[src/rtl/cdb_broadcaster_if.sv]
// Result-offer and broadcast bundle between the functional units, the CDB
// transmit block and its consumers (ROB, RS, map table).
interface cdb_broadcaster_if #(
  parameter int ROB_SIZE = 32,
  parameter int XLEN     = 32,
  parameter int NUM_FU   = 4
);
  localparam int TW = $clog2(ROB_SIZE);

  logic [NUM_FU-1:0]      fu_valid;
  logic [NUM_FU*TW-1:0]   fu_tag;
  logic [NUM_FU*XLEN-1:0] fu_value;
  logic [NUM_FU-1:0]      fu_take_branch;
  logic [NUM_FU*XLEN-1:0] fu_npc;
  logic [NUM_FU-1:0]      fu_ready;

  logic                   cdb_valid;
  logic [TW-1:0]          cdb_tag;
  logic [XLEN-1:0]        cdb_value;
  logic                   cdb_take_branch;
  logic [XLEN-1:0]        cdb_npc;

  // master: the FU side that offers results and observes the broadcast
  modport master (
    output fu_valid, fu_tag, fu_value, fu_take_branch, fu_npc,
    input  fu_ready,
    input  cdb_valid, cdb_tag, cdb_value, cdb_take_branch, cdb_npc
  );

  // slave: the broadcaster itself
  modport slave (
    input  fu_valid, fu_tag, fu_value, fu_take_branch, fu_npc,
    output fu_ready,
    output cdb_valid, cdb_tag, cdb_value, cdb_take_branch, cdb_npc
  );
endinterface

[src/rtl/cdb_broadcaster.sv]
// Common data bus transmit end: per-FU result FIFOs, a round-robin arbiter
// over the FIFO heads, and a registered one-result-per-cycle broadcast.
module cdb_broadcaster #(
  parameter int ROB_SIZE  = 32,
  parameter int XLEN      = 32,
  parameter int NUM_FU    = 4,
  parameter int BUF_DEPTH = 2
) (
  input  logic             clock,
  input  logic             reset,
  input  logic             squash_signal,
  cdb_broadcaster_if.slave bus
);
  localparam int TW = $clog2(ROB_SIZE);
  localparam int FW = $clog2(NUM_FU);
  localparam int PW = (BUF_DEPTH > 1) ? $clog2(BUF_DEPTH) : 1;
  localparam int CW = $clog2(BUF_DEPTH + 1);
  localparam logic [PW-1:0] PTR_LAST = PW'(BUF_DEPTH - 1);
  localparam logic [CW-1:0] CNT_FULL = CW'(BUF_DEPTH);

  logic [TW-1:0]     buf_tag    [NUM_FU][BUF_DEPTH];
  logic [XLEN-1:0]   buf_value  [NUM_FU][BUF_DEPTH];
  logic              buf_branch [NUM_FU][BUF_DEPTH];
  logic [XLEN-1:0]   buf_npc    [NUM_FU][BUF_DEPTH];

  logic [PW-1:0]     wr_ptr [NUM_FU];
  logic [PW-1:0]     rd_ptr [NUM_FU];
  logic [CW-1:0]     count  [NUM_FU];

  logic [NUM_FU-1:0] ready;
  logic [NUM_FU-1:0] not_empty;
  logic [NUM_FU-1:0] push;
  logic [NUM_FU-1:0] pop;

  logic              grant_valid;
  logic [FW-1:0]     grant_idx;
  logic [FW-1:0]     rr_ptr;

  logic [TW-1:0]     head_tag;
  logic [XLEN-1:0]   head_value;
  logic              head_branch;
  logic [XLEN-1:0]   head_npc;

  logic              cdb_valid_q;
  logic [TW-1:0]     cdb_tag_q;
  logic [XLEN-1:0]   cdb_value_q;
  logic              cdb_branch_q;
  logic [XLEN-1:0]   cdb_npc_q;

  // flush_now covers both reset and squash: every in-flight result is dropped
  logic              flush_now;
  assign flush_now = !reset || squash_signal;

  function automatic logic [PW-1:0] ptr_inc(input logic [PW-1:0] p);
    return (p == PTR_LAST) ? '0 : p + PW'(1);
  endfunction

  // ready depends on the registered count only, so a full FIFO stays
  // not-ready even in a cycle where its head is being granted
  for (genvar gi = 0; gi < NUM_FU; gi++) begin : g_fu
    assign ready[gi]     = (count[gi] < CNT_FULL);
    assign not_empty[gi] = (count[gi] != '0);
    assign push[gi]      = bus.fu_valid[gi] & ready[gi];
    assign pop[gi]       = grant_valid & (grant_idx == FW'(gi));
  end

  always_comb begin
    logic [FW-1:0] scan_idx;
    grant_valid = 1'b0;
    grant_idx   = '0;
    scan_idx    = '0;
    for (int k = 0; k < NUM_FU; k++) begin
      scan_idx = rr_ptr + FW'(k);
      if (!grant_valid && not_empty[scan_idx]) begin
        grant_valid = 1'b1;
        grant_idx   = scan_idx;
      end
    end
  end

  always_comb begin
    head_tag    = buf_tag[grant_idx][rd_ptr[grant_idx]];
    head_value  = buf_value[grant_idx][rd_ptr[grant_idx]];
    head_branch = buf_branch[grant_idx][rd_ptr[grant_idx]];
    head_npc    = buf_npc[grant_idx][rd_ptr[grant_idx]];
  end

  // storage carries no reset; validity lives entirely in the count
  always_ff @(posedge clock) begin
    for (int i = 0; i < NUM_FU; i++) begin
      if (!flush_now && push[i]) begin
        buf_tag[i][wr_ptr[i]]    <= bus.fu_tag[i*TW +: TW];
        buf_value[i][wr_ptr[i]]  <= bus.fu_value[i*XLEN +: XLEN];
        buf_branch[i][wr_ptr[i]] <= bus.fu_take_branch[i];
        buf_npc[i][wr_ptr[i]]    <= bus.fu_npc[i*XLEN +: XLEN];
      end
    end
  end

  always_ff @(posedge clock) begin
    if (flush_now) begin
      for (int i = 0; i < NUM_FU; i++) begin
        wr_ptr[i] <= '0;
        rd_ptr[i] <= '0;
        count[i]  <= '0;
      end
    end else begin
      for (int i = 0; i < NUM_FU; i++) begin
        if (push[i]) wr_ptr[i] <= ptr_inc(wr_ptr[i]);
        if (pop[i])  rd_ptr[i] <= ptr_inc(rd_ptr[i]);
        if (push[i] && !pop[i]) begin
          count[i] <= count[i] + CW'(1);
        end else if (!push[i] && pop[i]) begin
          count[i] <= count[i] - CW'(1);
        end
      end
    end
  end

  // NUM_FU is a power of two, so the pointer wraps naturally
  always_ff @(posedge clock) begin
    if (flush_now) begin
      rr_ptr       <= '0;
      cdb_valid_q  <= 1'b0;
      cdb_tag_q    <= '0;
      cdb_value_q  <= '0;
      cdb_branch_q <= 1'b0;
      cdb_npc_q    <= '0;
    end else if (grant_valid) begin
      rr_ptr       <= grant_idx + FW'(1);
      cdb_valid_q  <= 1'b1;
      cdb_tag_q    <= head_tag;
      cdb_value_q  <= head_value;
      cdb_branch_q <= head_branch;
      cdb_npc_q    <= head_npc;
    end else begin
      cdb_valid_q  <= 1'b0;
    end
  end

  assign bus.fu_ready        = ready;
  assign bus.cdb_valid       = cdb_valid_q;
  assign bus.cdb_tag         = cdb_tag_q;
  assign bus.cdb_value       = cdb_value_q;
  assign bus.cdb_take_branch = cdb_branch_q;
  assign bus.cdb_npc         = cdb_npc_q;

endmodule

[src/flat_wrapper.sv]
// flat-port wrapper written by rule: the top's interface ports become plain ports
module cdb_broadcaster_flat 
#(
  parameter int ROB_SIZE  = 32,
  parameter int XLEN      = 32,
  parameter int NUM_FU    = 4,
  parameter int BUF_DEPTH = 2
)
  (clock, reset, squash_signal, bus_fu_valid, bus_fu_tag, bus_fu_value, bus_fu_take_branch, bus_fu_npc, bus_fu_ready, bus_cdb_valid, bus_cdb_tag, bus_cdb_value, bus_cdb_take_branch, bus_cdb_npc);
  cdb_broadcaster_if #(.ROB_SIZE(ROB_SIZE), .XLEN(XLEN), .NUM_FU(NUM_FU)) bus_i ();
  input  logic clock;
  input  logic reset;
  input  logic squash_signal;
  input wire logic [$bits(bus_i.fu_valid)-1:0] bus_fu_valid;
  input wire logic [$bits(bus_i.fu_tag)-1:0] bus_fu_tag;
  input wire logic [$bits(bus_i.fu_value)-1:0] bus_fu_value;
  input wire logic [$bits(bus_i.fu_take_branch)-1:0] bus_fu_take_branch;
  input wire logic [$bits(bus_i.fu_npc)-1:0] bus_fu_npc;
  output wire logic [$bits(bus_i.fu_ready)-1:0] bus_fu_ready;
  output wire logic [$bits(bus_i.cdb_valid)-1:0] bus_cdb_valid;
  output wire logic [$bits(bus_i.cdb_tag)-1:0] bus_cdb_tag;
  output wire logic [$bits(bus_i.cdb_value)-1:0] bus_cdb_value;
  output wire logic [$bits(bus_i.cdb_take_branch)-1:0] bus_cdb_take_branch;
  output wire logic [$bits(bus_i.cdb_npc)-1:0] bus_cdb_npc;
  assign bus_i.fu_valid = bus_fu_valid;
  assign bus_i.fu_tag = bus_fu_tag;
  assign bus_i.fu_value = bus_fu_value;
  assign bus_i.fu_take_branch = bus_fu_take_branch;
  assign bus_i.fu_npc = bus_fu_npc;
  assign bus_fu_ready = bus_i.fu_ready;
  assign bus_cdb_valid = bus_i.cdb_valid;
  assign bus_cdb_tag = bus_i.cdb_tag;
  assign bus_cdb_value = bus_i.cdb_value;
  assign bus_cdb_take_branch = bus_i.cdb_take_branch;
  assign bus_cdb_npc = bus_i.cdb_npc;
  cdb_broadcaster #(.ROB_SIZE(ROB_SIZE), .XLEN(XLEN), .NUM_FU(NUM_FU), .BUF_DEPTH(BUF_DEPTH)) u_core (.clock(clock), .reset(reset), .squash_signal(squash_signal), .bus(bus_i));
endmodule
[config.mk]
export PLATFORM = asap7
export DESIGN_NAME = cdb_broadcaster_flat
export DESIGN_NICKNAME = d
export VERILOG_FILES = /design/src/rtl/cdb_broadcaster_if.sv /design/src/rtl/cdb_broadcaster.sv /design/src/flat_wrapper.sv
export SDC_FILE = /design/constraint.sdc
export NUM_CORES = 1
export LEC_CHECK = 0
export BUFFER_PORTS_ARGS = -buffer_cell BUFx2_ASAP7_75t_R
export CAP_MARGIN = 20
export CORE_UTILIZATION = 45
export CORNER = BC
export DETAILED_ROUTE_END_ITERATION = 8
export PLACE_DENSITY = 0.76
export SYNTH_ARGS = -nofsm -noshare
export SYNTH_HDL_FRONTEND = slang
export SYNTH_SLANG_ARGS = --single-unit
[constraint.sdc]
# times in ps, capacitances in fF
create_clock -name clock -period 315 [get_ports clock]
set_input_delay 15.75 -clock clock [delete_from_list [all_inputs] [get_ports clock]]
set_output_delay 15.75 -clock clock [all_outputs]
set_load 1 [all_outputs]
### Word level (Yosys, flattened, before mapping)

Memories as Yosys holds them, arrays and structs flattened.
Cells that the tools add are included.

| word-level totals | value |
|---|---|
| word-level logic and storage cells | 267 |
| RAM bits | 576 |
| memories kept | 7 |
| output and inout port bits | 75 |
| register bits after elaboration | 73 |

| cells by class | value |
|---|---|
| equality and inequality tests | 3 |
| mux-type cells | 147 |
| bitwise logic cells | 29 |
| order comparisons | 17 |
| $add $sub $neg | 20 |
| reduce and logical (&&, ||, !) cells | 38 |

Memories:

| memory | depth | bits a word | rd ports | clocked after Yosys merged registers in | write ports | line | RTL |
|---|---|---|---|---|---|---|---|
| u_core.buf_npc | 4 | 64 | 1 | 0 | 4 | cdb_broadcaster.sv:24 | `logic [XLEN-1:0] buf_npc [NUM_FU][BUF_DEPTH];` |
| u_core.buf_value | 4 | 64 | 1 | 0 | 4 | cdb_broadcaster.sv:22 | `logic [XLEN-1:0] buf_value [NUM_FU][BUF_DEPTH];` |
| u_core.buf_tag | 4 | 10 | 1 | 0 | 4 | cdb_broadcaster.sv:21 | `logic [TW-1:0] buf_tag [NUM_FU][BUF_DEPTH];` |
| u_core.buf_branch | 4 | 2 | 1 | 0 | 4 | cdb_broadcaster.sv:23 | `logic buf_branch [NUM_FU][BUF_DEPTH];` |
| u_core.count | 4 | 2 | 4 | 0 | 4 | cdb_broadcaster.sv:28 | `logic [CW-1:0] count [NUM_FU];` |
| u_core.rd_ptr | 4 | 1 | 5 | 0 | 4 | cdb_broadcaster.sv:27 | `logic [PW-1:0] rd_ptr [NUM_FU];` |
| +1 memories | n/a | n/a | n/a | n/a | n/a | n/a |  |

Operators with widths:

| operator | count |
|---|---|
| $mux 32 | 10 |
| $mux 64 | 4 |
| $demux 32 s1 | 4 |
| $mux 1 | 90 |
| $mux 10 | 4 |
| $mux 5 | 7 |
| $mux 2 | 16 |
| $demux 5 s1 | 4 |
| $logic_and 1x1->1 | 19 |
| $or 1x1->1 | 16 |
| $logic_not 1->1 | 13 |
| $add 2x1->2 const B | 6 |
| $lt 2x3->1 const B | 4 |
| $ge 2x2->1 const B | 5 |
| $not 1->2 | 5 |
| $add 1x1->1 const B | 8 |
| $and 1x1->1 | 8 |
| $bmux 1 s2 | 4 |
| $lt 2x1->1 const B | 4 |
| $lt 2x2->1 const B | 4 |
| $reduce_bool 2->1 | 4 |
| $sub 2x1->2 const B | 4 |
| $add 2x2->2 const B | 2 |
| $demux 1 s1 | 4 |
| 4 further kinds | 5 |

### Logic depth before layout (Yosys ltp)

Gate-level depths: netlist (run 1).

| logic depth | value |
|---|---|
| depth in word-level cells | 22 |
| gate-level depth with buffers | 11 |
| gate-level depth less buffers | 8 |

### Worst setup path before layout (run 1)

Ideal clock, no wire load.

| timing path | value |
|---|---|
| kind | reg-to-reg |
| start | memory u_core.count[0][1] (netlist name) |
| end | register u_core.cdb_npc_q[26], in the netlist u_core.bus.cdb_npc[26] |
| buffers on the path | 2 |
| arrival time | 245.3 ps |
| stages on the path, launching flop included | 11 |
| setup slack | 55.3 ps |
| library setup time | 14.4 ps |
| cells stage by stage | DFFHQNx1 > NAND2x1 > AND4x1 > NOR3x1 > AO21x1 > OA22x2 > BUFx3 > BUFx2 > AND3x1 > OR3x1 > OAI21x1 |

RTL lines:

| what | line | RTL |
|---|---|---|
| from (decl) | cdb_broadcaster.sv:28 |  |
| to (signal assigned) | cdb_broadcaster.sv:135 | `cdb_npc_q <= head_npc;` |
| to (decl) | cdb_broadcaster.sv:48 | `logic [XLEN-1:0] cdb_npc_q;` |

==> results of run 1 <==
through the flow:
step	total power, mW	utilization [%]	area (um^2)
global route	12.46	63.04	548.0
detailed placement	8.916	48.71	423.4
finish	12.21	63.04	548.0
floorplan	8.350	-	394.7
CTS	11.64	56.56	491.7
global placement	8.890	48.71	423.4
sequential cells by signal, indices dropped and copies added, names as in the netlist:
register,count
u_core.bus.cdb_npc,32
u_core.bus.cdb_tag,5
u_core.bus.cdb_valid,1
u_core.bus.cdb_value,32
u_core.rr_ptr,2
u_core.bus.cdb_take_branch,1
u_core.count,8
u_core.wr_ptr,4
u_core.buf_value,256
u_core.buf_tag,40
u_core.rd_ptr,4
u_core.buf_npc,256
u_core.buf_branch,8
synth_stat cells:
cell type / number
AND2x2: 17
AND3x1: 142
AND4x1: 10
AO21x1: 1126
AO221x1: 1
AOI21x1: 4
AOI221x1: 2
BUFx2: 237
BUFx3: 14
BUFx6f: 1
DFFHQNx1: 649
INVx1: 83
NAND2x1: 10
NOR2x1: 565
NOR3x1: 1
OA211x2: 2
OA21x2: 1
OA22x2: 1
OAI21x1: 71
OAI22x1: 1
OR2x2: 1
OR3x1: 77
XNOR2x2: 16
final timing paths:
path                       startpoint                       end  slack (ps)  cells after the start
max                u_core.count[0][0]  u_core.bus.cdb_value[29]          -7                      8
min                  bus_fu_value[63]   u_core.buf_value[1][63]          -1                      5
max reg2reg        u_core.count[0][0]  u_core.bus.cdb_value[29]          -7                      8
min reg2reg  u_core.bus.cdb_value[14]  u_core.bus.cdb_value[14]          35                      1
cell type report:
cell class | instances | area [um^2] | share of cell area, %
multi-input cells | 2048 | 183.6 | 33.50
inverters | 83 | 3.630 | 0.6625
clock buffers | 55 | 14.80 | 2.701
repair buffers | 1969 | 147.8 | 26.98
clock inverters | 8 | 0.9477 | 0.1729
well taps | 273 | 7.961 | 1.453
flip-flops and latches | 649 | 189.2 | 34.53
worst reg2reg max path: cells and delay by family, from the launching register on:
kind,cells,stage delay [ps]
AOI/OAI and AO/OA,3,70
buffers and inverters,1,19
DFF,1,48
and+or+nand+nor,4,166
power groups by stage:
stage                     registers [mW]  logic (mW)  clock network (mW)
after floorplan                     5.05        3.30                   0
after global placement              5.12        3.77                   0
after detailed placement            5.12        3.80                   0
after CTS                           5.03        4.15                2.46
after global routing                5.09        4.83                2.54
final                               5.06        4.67                2.48
kinds of logic (layout without fill, tap and decap cells):
group	after synthesis	count (layout)	synth area share, %
compound gates	1209	1209	27.47
simple gates	823	823	18.29
flops	649	649	47.94
buf+inv	335	2115	5.644
xor+xnor	16	16	0.6501
per-layer routing:
metal | wire length [um] | share of wire [%] | track usage [%]
M4 | 1523 | 12 | 2.487
M3 | 6367 | 51 | 26.36
M7 | 9 | 0.073 | 0
M2 | 3850 | 31 | 27.77
M5 | 631 | 5.1 | 3.071
M6 | 10 | 0.081 | 0
==> run metrics, run 1 <==
Crit Path Category reg2reg; Slew Limit Fails 0; worst-margin pin slew 183.8 ps; DR iter-0 viols 954; ant diodes 0; crit path DAT 376 ps; area delta synth->final 38.82%; Yosys warnings 1; pwr dens 22,280 nW/um^2; CTS clock-pin slew for the worst setup and hold paths 23 ps; CP Capture Type flop; syn nets 3,319; max cap viols 0; DRT Wirelength 12,390 um; GP Congestion 0.5683; synthesized area 394.7 um^2; min-delay worst type in2reg; Post-Syn Area per Cell 0.1302 um^2; Core Area 869.3 um^2; dpl ws 29.32 ps; gate count after technology mapping 3,032; # fillers 3,530; Int Power 8.426 mW; final global-route overflow total 0; CTS sink count 649; DRT Pass-1 Iters 6; Tcrit/Tclk final 102.1%; Antenna Nets Post-Route 0; Static Leak 329.0 nW; Worst Slack Setup Final -6.635 ps; maximum vdd drop 0.009314 V; Clock Latency Late Sink 73 ps; Setup Skew 9.067 ps; first-pass GRT wire length 15,890 um; Fmax achieved 3.109 GHz; CTS tree built; number of global-route vias before repair 29,770; Overall Global Routing Usage 12.32%; Final HPWL DP 6711 um; failing checks negative hold slack, negative setup slack; Post-CTS Setup Inserts 0; hold slack final -1.066 ps; CP delay by family, top simple AND/OR/NAND/NOR gates; switching pwr 3.785 mW; Root Driver BUFx8; initial core utilization 45.41%; setup tns final -69.42 ps; share of cells above drive strength 1 43.25%; Comb power frac 38.3%; FF+latch count, synth 649; post-synth cell types 23; Worst slew margin 42.56%; Critical path buffers and inverters 1; Sequential Power Share 41.4%; highest-count cells in the layout ignoring fill and taps 1,857 x BUFx2, 1,126 x AO21x1, 649 x DFFHQNx1, 565 x NOR2x1, 142 x AND3x1; switching part of the total 31.00%; die area 999.6 um^2; clock network power share 20.3%; Setup-failing EPs final 20; status finished with violations; Synth top area share 47.94%; Final Non-Filler Cells 5,085; average routed wire per standard cell 2.437 um; DR DRC count 0; Final nets 5,073; Rows 109; Yosys top cell by area DFFHQNx1; slowest CP cell OR3x4; Die H 31.62 um; vias per std cell 7.160; CTS max path bufs 3; CP max FO 41; Tmin final 321.6 ps; commonest non-fill, non-tap cell in the layout BUFx2; crit-path max cell delay 51 ps; H-tree Lvls 2; register area share after synthesis 47.94%; Hold Fails Final Rpt 1; CTS Buf Count 35; largest net degree at the start of global routing 67; dpl cells 3,529; largest cells by area after synthesis DFFHQNx1 48%, AO21x1 25%, NOR2x1 13%; Port Buf Inserts 361; Ports 362; Vias 36,410; CP cell instances NAND2x1 > AO221x1 > OR3x4 > OA22x2 > BUFx6f > AND3x1 > OR3x1 > OAI21x1; Startpoint Class flop; cts hold-fix bufs 721; post-CTS sizing 0; CP Data Required Time 370 ps; chip width 31.62 um
Note: power is estimated with default switching activity, not from simulation.
==> run 2, diff against run 1 <==
--- a/config.mk
+++ b/config.mk
@@ -9,8 +9,10 @@
 export CAP_MARGIN = 20
 export CORE_UTILIZATION = 45
 export CORNER = BC
+export CTS_BUF_LIST = BUFx8_ASAP7_75t_R BUFx16f_ASAP7_75t_R
 export DETAILED_ROUTE_END_ITERATION = 8
 export PLACE_DENSITY = 0.76
+export SKIP_CTS_REPAIR_TIMING = 1
 export SYNTH_ARGS = -nofsm -noshare
 export SYNTH_HDL_FRONTEND = slang
 export SYNTH_SLANG_ARGS = --single-unit
==> run 2 against run 1 <==
Net effect: the flow still finishes with violations (negative hold slack, negative setup slack); worst hold slack worse by 44 ps; final cell count decreased by 15%; critical path depth stayed put; critical endpoint is now u_core.bus.cdb_value[21]; largest cell class unchanged; largest power group unchanged; highest routed layer unchanged.
==> run metrics, run 2 (synthesis results as in run 1) <==
status finished with violations; failing checks negative hold slack, negative setup slack; Port Buf Inserts 361; CTS Buf Count 35; CP max FO 41; GP Congestion 0.5683; Tcrit/Tclk final 104.4%; min-delay src bus_fu_value[105]; CTS max path bufs 3; CTS sink count 649; # fillers 4,082; CP Capture Type flop; Final Non-Filler Cells 4,313; first-pass GRT wire length 14,060 um; maximum vdd drop 0.006464 V; Clock Latency Late Sink 74 ps; Setup-failing EPs final 19; DRT Wirelength 10,240 um; highest-count cells in the layout ignoring fill and taps 1,126 x AO21x1, 1,082 x BUFx2, 649 x DFFHQNx1, 565 x NOR2x1, 142 x AND3x1; pwr dens 23,510 nW/um^2; Core Area 869.3 um^2; area delta synth->final 24.14%; Fmax achieved 3.040 GHz; Worst slew margin 32.19%; area of the multi-input gates 183.6 um^2; ant diodes 0; largest net degree at the start of global routing 67; max cap viols 0; DR DRC count 0; Static Leak 293.4 nW; CP Data Required Time 370 ps; CTS clock-pin slew for the worst setup and hold paths 17 ps; Antenna Nets Post-Route 0; dpl ws 29.32 ps; design area 490.0 um^2; Final HPWL DP 6711 um; Vias 31,230; average routed wire per standard cell 2.374 um; vias per std cell 7.242; final global-route overflow total 0; Rows 109; Startpoint Class flop; Hold Fails Final Rpt 327; chip width 31.62 um; H-tree Lvls 2; worst r2r src u_core.count[0][0]; CP startpoint u_core.count[0][0]; min-delay worst type in2reg; dpl cells 3,529; Slew Limit Fails 0; DR iter-0 viols 800; Worst Slack Setup Final -13.94 ps; die area 999.6 um^2; Ports 362; commonest non-fill, non-tap cell in the layout AO21x1; worst-margin pin slew 217.0 ps; DRT Pass-1 Iters 6; crit path DAT 384 ps; M3 Wirelength 5062 um; wl on M2 3735 um; Setup Skew 10.15 ps; Area after DPL 423.4 um^2; share of cells above drive strength 1 32.33%; top layer in use M7; Tmin final 328.9 ps; initial core utilization 45.41%; Crit Path Category reg2reg; FF/Latch Area 189.2 um^2; Overall Global Routing Usage 10.98%; M4 Wirelength 1090 um; CTS tree built; hold slack final -45.40 ps; number of global-route vias before repair 25,440; Final nets 4,301; Root Driver BUFx8; Die H 31.62 um
-- run 2: cell types whose count changed in the layout (fill, tap and decap cells not counted) --
cell	change
BUFx8	+4
BUFx12	-9
INVx1	+3
BUFx4f	-4
BUFx24	-2
INVx2	+9
BUFx2	-775
BUFx16f	+2
-- run 2: layer usage --
metal | GRT usage, % | up-vias
M2 | 26.33 | 16590
M5 | 2.612 | 2
M4 | 2.548 | 339
M6 | 0 | 2
M3 | 22.05 | 2094
M1 | - | 12210
M7 | 0 | -
-- run 2: area by class of cell --
| class | count | share of cell area [%] |
|---|---|---|
| Sequential cell | 649 | 38.62 |
| Multi-Input combinational cell | 2048 | 37.46 |
| Timing Repair Buffer | 1197 | 18.68 |
| Clock buffer | 43 | 2.547 |
| Tap cell | 273 | 1.624 |
| Inverter | 83 | 0.7408 |
| Clock inverter | 20 | 0.3273 |
-- run 2: through the flow --
step	setup TNS [ps]	util [%]	power, mW
final	-127.3	56.37	11.52
after global routing	-219.7	56.37	11.82
after CTS	0	50.33	11.11
after detailed placement	0	48.71	8.916
after global placement	0	48.71	8.890
after floorplan	0	-	8.350
-- run 2: worst paths after layout --
kind | slack, ps | to | depth (start not counted)
worst max-delay path | -14 | u_core.bus.cdb_value[21] | 8
worst max register to register | -14 | u_core.bus.cdb_value[21] | 8
worst min-delay path | -45 | u_core.buf_value[3][41] | 2
worst min register to register | 35 | u_core.bus.cdb_value[14] | 1
-- run 2: where the power goes --
part / internal (mW) / switching, mW / total [mW]
combinational: 2.39 / 1.83 / 4.23
sequential: 4.44 / 0.593 / 5.03
clock: 1.14 / 1.12 / 2.26
-- run 2: worst max-delay path: stages, from the launching register on --
cell and delay, ps:
DFFHQNx1 48, NAND2x1 19, AO221x1 34, OR3x4 51
OA22x2 26, BUFx6f 17, AND3x1 29, OR3x1 24
OAI21x1 8
==> run 3, diff against run 2 <==
--- a/config.mk
+++ b/config.mk
@@ -5,13 +5,15 @@
 export SDC_FILE = /design/constraint.sdc
 export NUM_CORES = 1
 export LEC_CHECK = 0
+export ABC_AREA = 1
 export BUFFER_PORTS_ARGS = -buffer_cell BUFx2_ASAP7_75t_R
 export CAP_MARGIN = 20
 export CORE_UTILIZATION = 45
 export CORNER = BC
 export CTS_BUF_LIST = BUFx8_ASAP7_75t_R BUFx16f_ASAP7_75t_R
 export DETAILED_ROUTE_END_ITERATION = 8
-export PLACE_DENSITY = 0.76
+export GPL_ROUTABILITY_DRIVEN = 0
+export PLACE_DENSITY = 0.75
 export SKIP_CTS_REPAIR_TIMING = 1
 export SYNTH_ARGS = -nofsm -noshare
 export SYNTH_HDL_FRONTEND = slang
==> run 3 against run 2 <==
Net effect: the flow still finishes with violations (negative hold slack, negative setup slack); via count grew 13%; critical endpoint is now u_core.bus.cdb_value[6]; design area up 19%; worst hold slack better by 2.5 ps; first-iteration DRC count is 57% lower; largest cell class is now multi-input combinational cells; flip-flop and latch count unchanged.
==> run metrics, run 3 <==
status finished with violations; failing checks negative hold slack, negative setup slack; final global-route overflow total 0; CP Capture Type flop; post-synth cell types 27; DR iter-0 viols 340; synthesized area 454.6 um^2; FF+latch count, synth 649; # fillers 4,689; ant diodes 0; Ports 362; Tcrit/Tclk final 103.8%; Area after DPL 492.4 um^2; gate count after technology mapping 3,555; CP max FO 15; Synth top cells by count 911 x NOR2x1, 649 x DFFHQNx1, 528 x NAND2x1; Clock Latency Late Sink 76 ps; register area share after synthesis 41.63%; Setup Skew 9.793 ps; CTS Buf Count 36; die area 1141 um^2; Rows 117; worst r2r src u_core.rr_ptr[0]; Yosys top cell by area DFFHQNx1; Crit Path Category reg2reg; highest-count cells in the layout ignoring fill and taps 1,216 x BUFx2, 850 x NOR2x1, 648 x DFFHQNx1, 521 x NAND2x1, 435 x OAI21x1; DRT Pass-1 Iters 4; Root Driver BUFx8; top-count cell post-synth NOR2x1; Worst Slack Setup Final -12.12 ps; max cap viols 0; Hold Fails Final Rpt 339; Yosys warnings 1; area delta synth->final 28.39%; Final HPWL DP 7902 um; design area 583.7 um^2; Overall Global Routing Usage 10.94%; Port Buf Inserts 361; first-pass GRT wire length 15,850 um; DRT Wirelength 11,850 um; average routed wire per standard cell 2.314 um; worst-margin pin slew 167.9 ps; async set or reset register ratio after synthesis 0%; Final nets 5,091; RR Endpoint u_core.bus.cdb_value[6]; CTS clock-pin slew for the worst setup and hold paths 18 ps; Synth top area share 41.63%; number of global-route vias before repair 28,060; ys flop type DFFHQNx1; Tmin final 327.1 ps; CTS max path bufs 3; share of cells above drive strength 1 38.86%; Die H 33.78 um; Fmax achieved 3.057 GHz; dpl ws -0.3829 ps; hold slack final -42.89 ps; CTS sink count 649; H-tree Lvls 2; Core Area 1003 um^2; Setup-failing EPs final 58; Slew Limit Fails 0; syn nets 3,842; Worst slew margin 47.52%; crit path DAT 389 ps; largest cells by area after synthesis DFFHQNx1 42%, NOR2x1 18%, OAI21x1 11%; CP startpoint u_core.rr_ptr[0]; Post-Syn Area per Cell 0.1279 um^2; Register-to-Register Setup Slack -12 ps; CTS tree built; Vias 35,180; unrepaired setup endpoints after global routing yes; vias per std cell 6.869; Setup crit end u_core.bus.cdb_value[6]; largest net degree at the start of global routing 50; min-delay worst type in2reg; DR DRC count 0; commonest non-fill, non-tap cell in the layout BUFx2; reg2reg path depth 15; Startpoint Class flop; CP Data Required Time 377 ps; Antenna Nets Post-Route 0; initial core utilization 45.32%; chip width 33.78 um
run 3: cell types whose count changed after synthesis, moves of 65 or more:
| cell | before | now |
|---|---|---|
| BUFx3 | 14 | 79 |
| BUFx2 | 237 | 160 |
| AND3x1 | 142 | 25 |
| NOR2x1 | 565 | 911 |
| AO21x1 | 1126 | 314 |
| OA21x2 | 1 | 266 |
| OAI21x1 | 71 | 435 |
| OR3x1 | 77 | 0 |
| NAND2x1 | 10 | 528 |
run 3: cell type report:
type                       count  area (um^2)  area share (%)
multi-input combinational   2531        244.1           41.82
sequential                   649        189.3           32.43
timing repair buffer        1462        122.3           20.96
clock buffer                  46        12.71           2.178
tap                          293        8.544           1.464
inverter                     124        5.511          0.9442
clock inverter                16        1.268          0.2173
run 3: layer usage:
| layer | GRT usage [%] | part of all wire, % | wire length (um) | vias up |
|---|---|---|---|---|
| M1 | - | - | - | 13890 |
| M2 | 27.24 | 38 | 4541 | 19060 |
| M3 | 20.92 | 48 | 5729 | 1978 |
| M4 | 2.954 | 11 | 1257 | 257 |
| M5 | 2.511 | 2.7 | 322 | 0 |
| M6 | 0 | 0 | 0 | 0 |
| M7 | 0 | 0 | 0 | - |
run 3: cells by family (layout without fill, tap and decap cells):
kind of cell	count (synthesis)	count (layout)	synth area share, %
simple gates	1486	1487	28.74
compound gates	1037	1037	23.75
flops	649	649	41.63
buf+inv	376	1648	5.641
xor+xnor	7	7	0.2470
run 3: how the worst min path moves through the flow:
stage	startpoint	end	cells after the start
detailed placement	bus_fu_npc[89]	u_core.buf_npc[2][57]	2
global placement	bus_fu_npc[107]	u_core.buf_npc[3][43]	2
global route	bus_fu_value[10]	u_core.buf_value[0][42]	2
CTS	bus_fu_npc[58]	u_core.buf_npc[1][58]	2
finish	bus_fu_value[10]	u_core.buf_value[0][42]	2
floorplan	bus_fu_npc[53]	u_core.buf_npc[1][53]	1
run 3: per-stage QoR:
| step | hold WS, ps | cells | setup TNS (ps) | util [%] |
|---|---|---|---|---|
| 2_1_floorplan | 19.33 | 3555 | 0 | - |
| 3_3_place_gp | 32.41 | 4143 | 0 | 49.09 |
| 3_5_place_dp | 32.56 | 4143 | -0.3829 | 49.09 |
| 4_1_cts | -51.63 | 4205 | -16.03 | 50.49 |
| 5_1_grt | -46.91 | 5121 | -753.6 | 58.19 |
| 6_report | -42.89 | 5121 | -349.2 | 58.19 |
run 3: worst max-delay path, cell delays in order, from the launching register on:
cell	delay (ps)
DFFHQNx2	56
BUFx6f	20
AOI21x1	19
NOR2x2	18
NAND2x2	16
NOR2x1	13
AOI21x1	14
AOI21x1	22
BUFx3	21
BUFx6f	15
BUFx6f	23
NOR2x1	13
OAI21x1	10
NAND2x1	15
NOR2x1	10
OAI21x1	11
Power of run 3 is not shown: default switching activity piles up to over one toggle a cycle in this logic, so the estimate is an artifact.
